===== src/rtl/pipeline_stage_elastic.sv =====
// Elastic pipeline register with optional skid entry.
// Flush loads a NOP control word; counters track bubbles and kills.
module pipeline_stage_elastic #(
  parameter int                 DATA_W   = 32,
  parameter int                 CTRL_W   = 16,
  parameter logic [CTRL_W-1:0]  CTRL_NOP = '0,
  parameter int                 SKID     = 1,
  parameter int                 CNT_W    = 16
) (
  input  logic              clk,
  input  logic              rst,
  input  logic              flush,
  input  logic              in_valid,
  output logic              in_ready,
  input  logic [CTRL_W-1:0] in_ctrl,
  input  logic [DATA_W-1:0] in_data,
  output logic              out_valid,
  input  logic              out_ready,
  output logic [CTRL_W-1:0] out_ctrl,
  output logic [DATA_W-1:0] out_data,
  output logic [CNT_W-1:0]  bubble_cnt,
  output logic [CNT_W-1:0]  flush_cnt
);

  localparam logic [CNT_W-1:0] CNT_ONE =
    {{(CNT_W-1){1'b0}}, 1'b1};
  localparam logic [CNT_W-1:0] CNT_MAX = '1;

  logic              skid_valid;
  logic [CTRL_W-1:0] skid_ctrl;
  logic [DATA_W-1:0] skid_data;
  logic              accept;
  logic              consume;
  logic              main_free;

  // Handshake qualifiers for this cycle.
  always_comb begin
    accept    = in_valid & in_ready;
    consume   = out_valid & out_ready;
    main_free = !out_valid | out_ready;
  end

  // With a skid, in_ready is a pure register output.
  if (SKID != 0) begin : g_skid_rdy
    assign in_ready = !skid_valid;
  end else begin : g_flat_rdy
    assign in_ready = !out_valid | out_ready;
  end

  // Main and skid entries; skid always drains into main first.
  always_ff @(posedge clk or posedge rst) begin
    if (rst) begin
      out_valid  <= 1'b0;
      out_ctrl   <= CTRL_NOP;
      out_data   <= '0;
      skid_valid <= 1'b0;
      skid_ctrl  <= CTRL_NOP;
      skid_data  <= '0;
    end else if (flush) begin
      out_valid  <= 1'b0;
      out_ctrl   <= CTRL_NOP;
      out_data   <= '0;
      skid_valid <= 1'b0;
      skid_ctrl  <= CTRL_NOP;
      skid_data  <= '0;
    end else if (main_free) begin
      if (skid_valid) begin
        out_valid  <= 1'b1;
        out_ctrl   <= skid_ctrl;
        out_data   <= skid_data;
        skid_valid <= 1'b0;
      end else if (accept) begin
        out_valid <= 1'b1;
        out_ctrl  <= in_ctrl;
        out_data  <= in_data;
      end else begin
        out_valid <= 1'b0;
        out_ctrl  <= CTRL_NOP;
      end
    end else if (accept && (SKID != 0)) begin
      skid_valid <= 1'b1;
      skid_ctrl  <= in_ctrl;
      skid_data  <= in_data;
    end
  end

  // Saturating bubble and flush-kill counters.
  always_ff @(posedge clk or posedge rst) begin
    if (rst) begin
      bubble_cnt <= '0;
      flush_cnt  <= '0;
    end else begin
      if (out_ready && !out_valid &&
          bubble_cnt != CNT_MAX)
        bubble_cnt <= bubble_cnt + CNT_ONE;
      if (flush && (out_valid || skid_valid) &&
          flush_cnt != CNT_MAX)
        flush_cnt <= flush_cnt + CNT_ONE;
    end
  end

  logic unused_consume;
  assign unused_consume = consume;

endmodule


===== config.mk =====
export PLATFORM = asap7
export DESIGN_NAME = pipeline_stage_elastic
export DESIGN_NICKNAME = d
export VERILOG_FILES = /design/src/rtl/pipeline_stage_elastic.sv
export SDC_FILE = /design/constraint.sdc
export NUM_CORES = 1
export LEC_CHECK = 0
export ABC_AREA = 1
export BUFFER_PORTS_ARGS = -buffer_cell BUFx3_ASAP7_75t_R
export CAP_MARGIN = 20
export CORE_UTILIZATION = 57
export CORNER = BC
export CTS_CLUSTER_SIZE = 8
export DETAILED_ROUTE_END_ITERATION = 8
export MAX_ROUTING_LAYER = M5
export PLACE_DENSITY = 0.84
export SYNTH_ARGS = -nofsm -noshare
export SYNTH_HDL_FRONTEND = slang
export SYNTH_SLANG_ARGS = --single-unit

===== constraint.sdc =====
# times in ps, capacitances in fF
create_clock -name clk -period 440 [get_ports clk]
set_clock_uncertainty 10 [all_clocks]
set_input_delay 110 -clock clk [delete_from_list [all_inputs] [get_ports clk]]
set_output_delay 110 -clock clk [all_outputs]
set_load 10 [all_outputs]

==> out/metrics.csv <==
stage;metric;value;unit
critical_path;critical_path_arrival;339;ps
placed_design;place_congestion;0.629;
critical_path;crit_chain;BUFx3 -> INVx2 -> BUFx3 -> NAND2x2 -> INVx2 -> AO22x1;
placed_design;dpl-instance-area;120;sq um
yosys;synth_seq_cells;130;
floorplan;chipWidth;15.4;um
floorplan;rows;49;
layout;fin_nets;1037;
route;dr.first_iter.drc_count;178;
timing;worst_pin_slew;141;ps
grt;grt_first_pass_wirelength;3130;um
timing;fin_crit;298;ps
critical_path;rr_worst_depth;6;
layout;antennaDiodeCount;0;
timing;rsz0062_at_grt;no;
layout;drive_above_1_share;0.253;
layout;fin_area;126;sq um
min_path;hp-class;register to register;
power_and_ir_drop;power.leakage;60.6;nW
cts;cts_tree;built;
flow_run;maxCapViolCount;0;
layout;stdcell_count;1094;
floorplan;dieArea;238;sq um
placed_design;hpwl;1370;um
grt;grt_pass1_vias;6478;
critical_path;cp.buffers_inverters;4;
timing;setup_viol;0;
timing;maxSlewViolCount;0;
cts;postCtsSetupBuffers;0;
critical_path;r2r_slack;144;ps
critical_path;cp_slowest_stage_delay;57;ps
power_and_ir_drop;peakVddDrop;3.38;mV
grt;grt-ovfl-total;0;
yosys;synth_area_leaders;DFFASRHQNx1, NOR2x1, AO21x1;
cts;insertion_delay;61;ps
route;ant_nets;0;
yosys;synth_area_per_cell;0.140;sq um
power_and_ir_drop;power;1.36;mW
critical_path;slowest_stage;INVx2;
cts;root_buffer;BUFx4;
yosys;synth_largest_area_cell;DFFASRHQNx1;
critical_path;crit_end;skid_data[10];
run_status;status;finished clean;
yosys;syn_inst;733;
timing;hold_viol;0;
cts;ctsHoldBuffers;0;
route;route.detailed.drc;0;
timing;fmax;3360;MHz
critical_path;r2r-start;skid_valid;
critical_path;path_depth;6;
critical_path;critical_path_required;481;ps
timing;hold_slack;29.7;ps
cts;cts_buffers;17;
route;avgViaCountPerCell;6.42;
cts;htreeDepth;4;
cts;cts_resized;0;
grt;grt_usage;0.130;
timing;maxSlewHeadroom;0.560;
yosys;synth.distinct_cells;30;
floorplan;io-pin-count;135;
timing;setup_tns;0;ps
critical_path;critPathKind;primary input to register;
grt;grt_max_degree;63;
yosys;synth_common_cells;INVx1, DFFASRHQNx1, NOR2x1;
yosys;yosysMostFrequentCell;INVx1;
layout;syn2layout_area_growth;22.6;%
route;drtPass1Iterations;3;
yosys;synth_top_area_frac;0.480;
yosys;synth_area;103;sq um
placed_design;pre_cts_slack;89.6;ps
critical_path;crit_path_max_fanout;60;
critical_path;worstSetupStartpoint;flush;
cts;clkTransAtPathRegs;11;ps
critical_path;startpoint_type;primary input;
floorplan;die_h;15.4;um
layout;final_util;0.712;
route;wire_per_inst;1.76;um
critical_path;r2r-end;skid_data[10];
critical_path;crit_family;buffers and inverters;
yosys;async_reset_ff_frac;1.00;
placed_design;place_inst;1063;
floorplan;core_area;176;sq um
yosys;synth-main-ff-cell;DFFASRHQNx1;
yosys;yosysSeqAreaShare;0.480;
cts;clock_sinks;130;
power_and_ir_drop;power_density;10800;nW/um^2
cts;cts_buffer_depth;2;
route;vias;7027;
placed_design;io_buffers;134;
timing;timing.final.crit_share;0.676;
floorplan;start_util;0.581;
yosys;synth_warnings;1;
timing;finalWorstSetupSlack;142;ps
route;drt-total-wl;1920;um
critical_path;end_kind;register;
## layer usage
metal	share of wire	up-vias	wire length [um]	GRT usage
M2	0.37	3739	702	0.237
M1	-	2707	-	-
M6	0	0	0	-
M4	0.10	97	195	0.0284
M7	0	-	0	-
M3	0.48	484	931	0.189
M5	0.048	0	92	0.0400
## power by group
part	switching [mW]	internal [mW]	total (mW)	leakage, nW
Clock	0.181	0.311	0.492	4.90
Combinational	0.293	0.156	0.449	41.9
Sequential	0.0525	0.365	0.417	13.9
## final cells by class
cell class | instances | area [sq um]
Fill cell | 908 | 50.7
Sequential cell | 130 | 49.3
Multi-Input combinational cell | 425 | 43.8
Timing Repair Buffer | 141 | 12.5
Inverter | 139 | 6.27
Tie cell | 130 | 5.69
Clock buffer | 25 | 4.84
Tap cell | 98 | 2.86
Clock inverter | 6 | 0.496
## flip-flops by register name (all words and copies together), names as in the netlist
| signal | count |
|---|---|
| skid_valid | 1 |
| flush_cnt | 16 |
| out_ctrl | 16 |
| out_valid | 1 |
| skid_ctrl | 16 |
| skid_data | 32 |
| bubble_cnt | 16 |
| out_data | 32 |
## worst min-delay path by stage
stage,from,end,slack [ps],depth (start not counted)
finish,out_data[26],out_data[26],30,1
global placement,out_data[28],out_data[28],29,1
global route,out_data[28],out_data[28],31,1
floorplan,out_data[26],out_data[26],28,1
detailed placement,out_data[26],out_data[26],29,1
CTS,out_data[31],out_data[31],30,1
## layout by cell type (no fill, tap or decap), types with 17 or more instances in the layout
master,count
INVx1,133
AND3x1,17
TIEHIx1,130
OAI21x1,19
NOR2x1,100
BUFx3,139
NAND2x1,52
XOR2x2,22
AO21x1,90
DFFASRHQNx1,130
AO22x1,32
OA21x2,29
## kinds of logic (layout without fill, tap and decap cells)
family / Yosys count / count (layout) / synth area share
AOI/OAI and AO/OA: 204 / 204 / 0.211
and+or+nand+nor: 199 / 199 / 0.182
buffers and inverters: 177 / 311 / 0.0917
DFF: 130 / 130 / 0.480
xor gates and xnor gates: 22 / 22 / 0.0344
other: 1 / 130 / 0.000426
(Power assumes the default switching activity.)
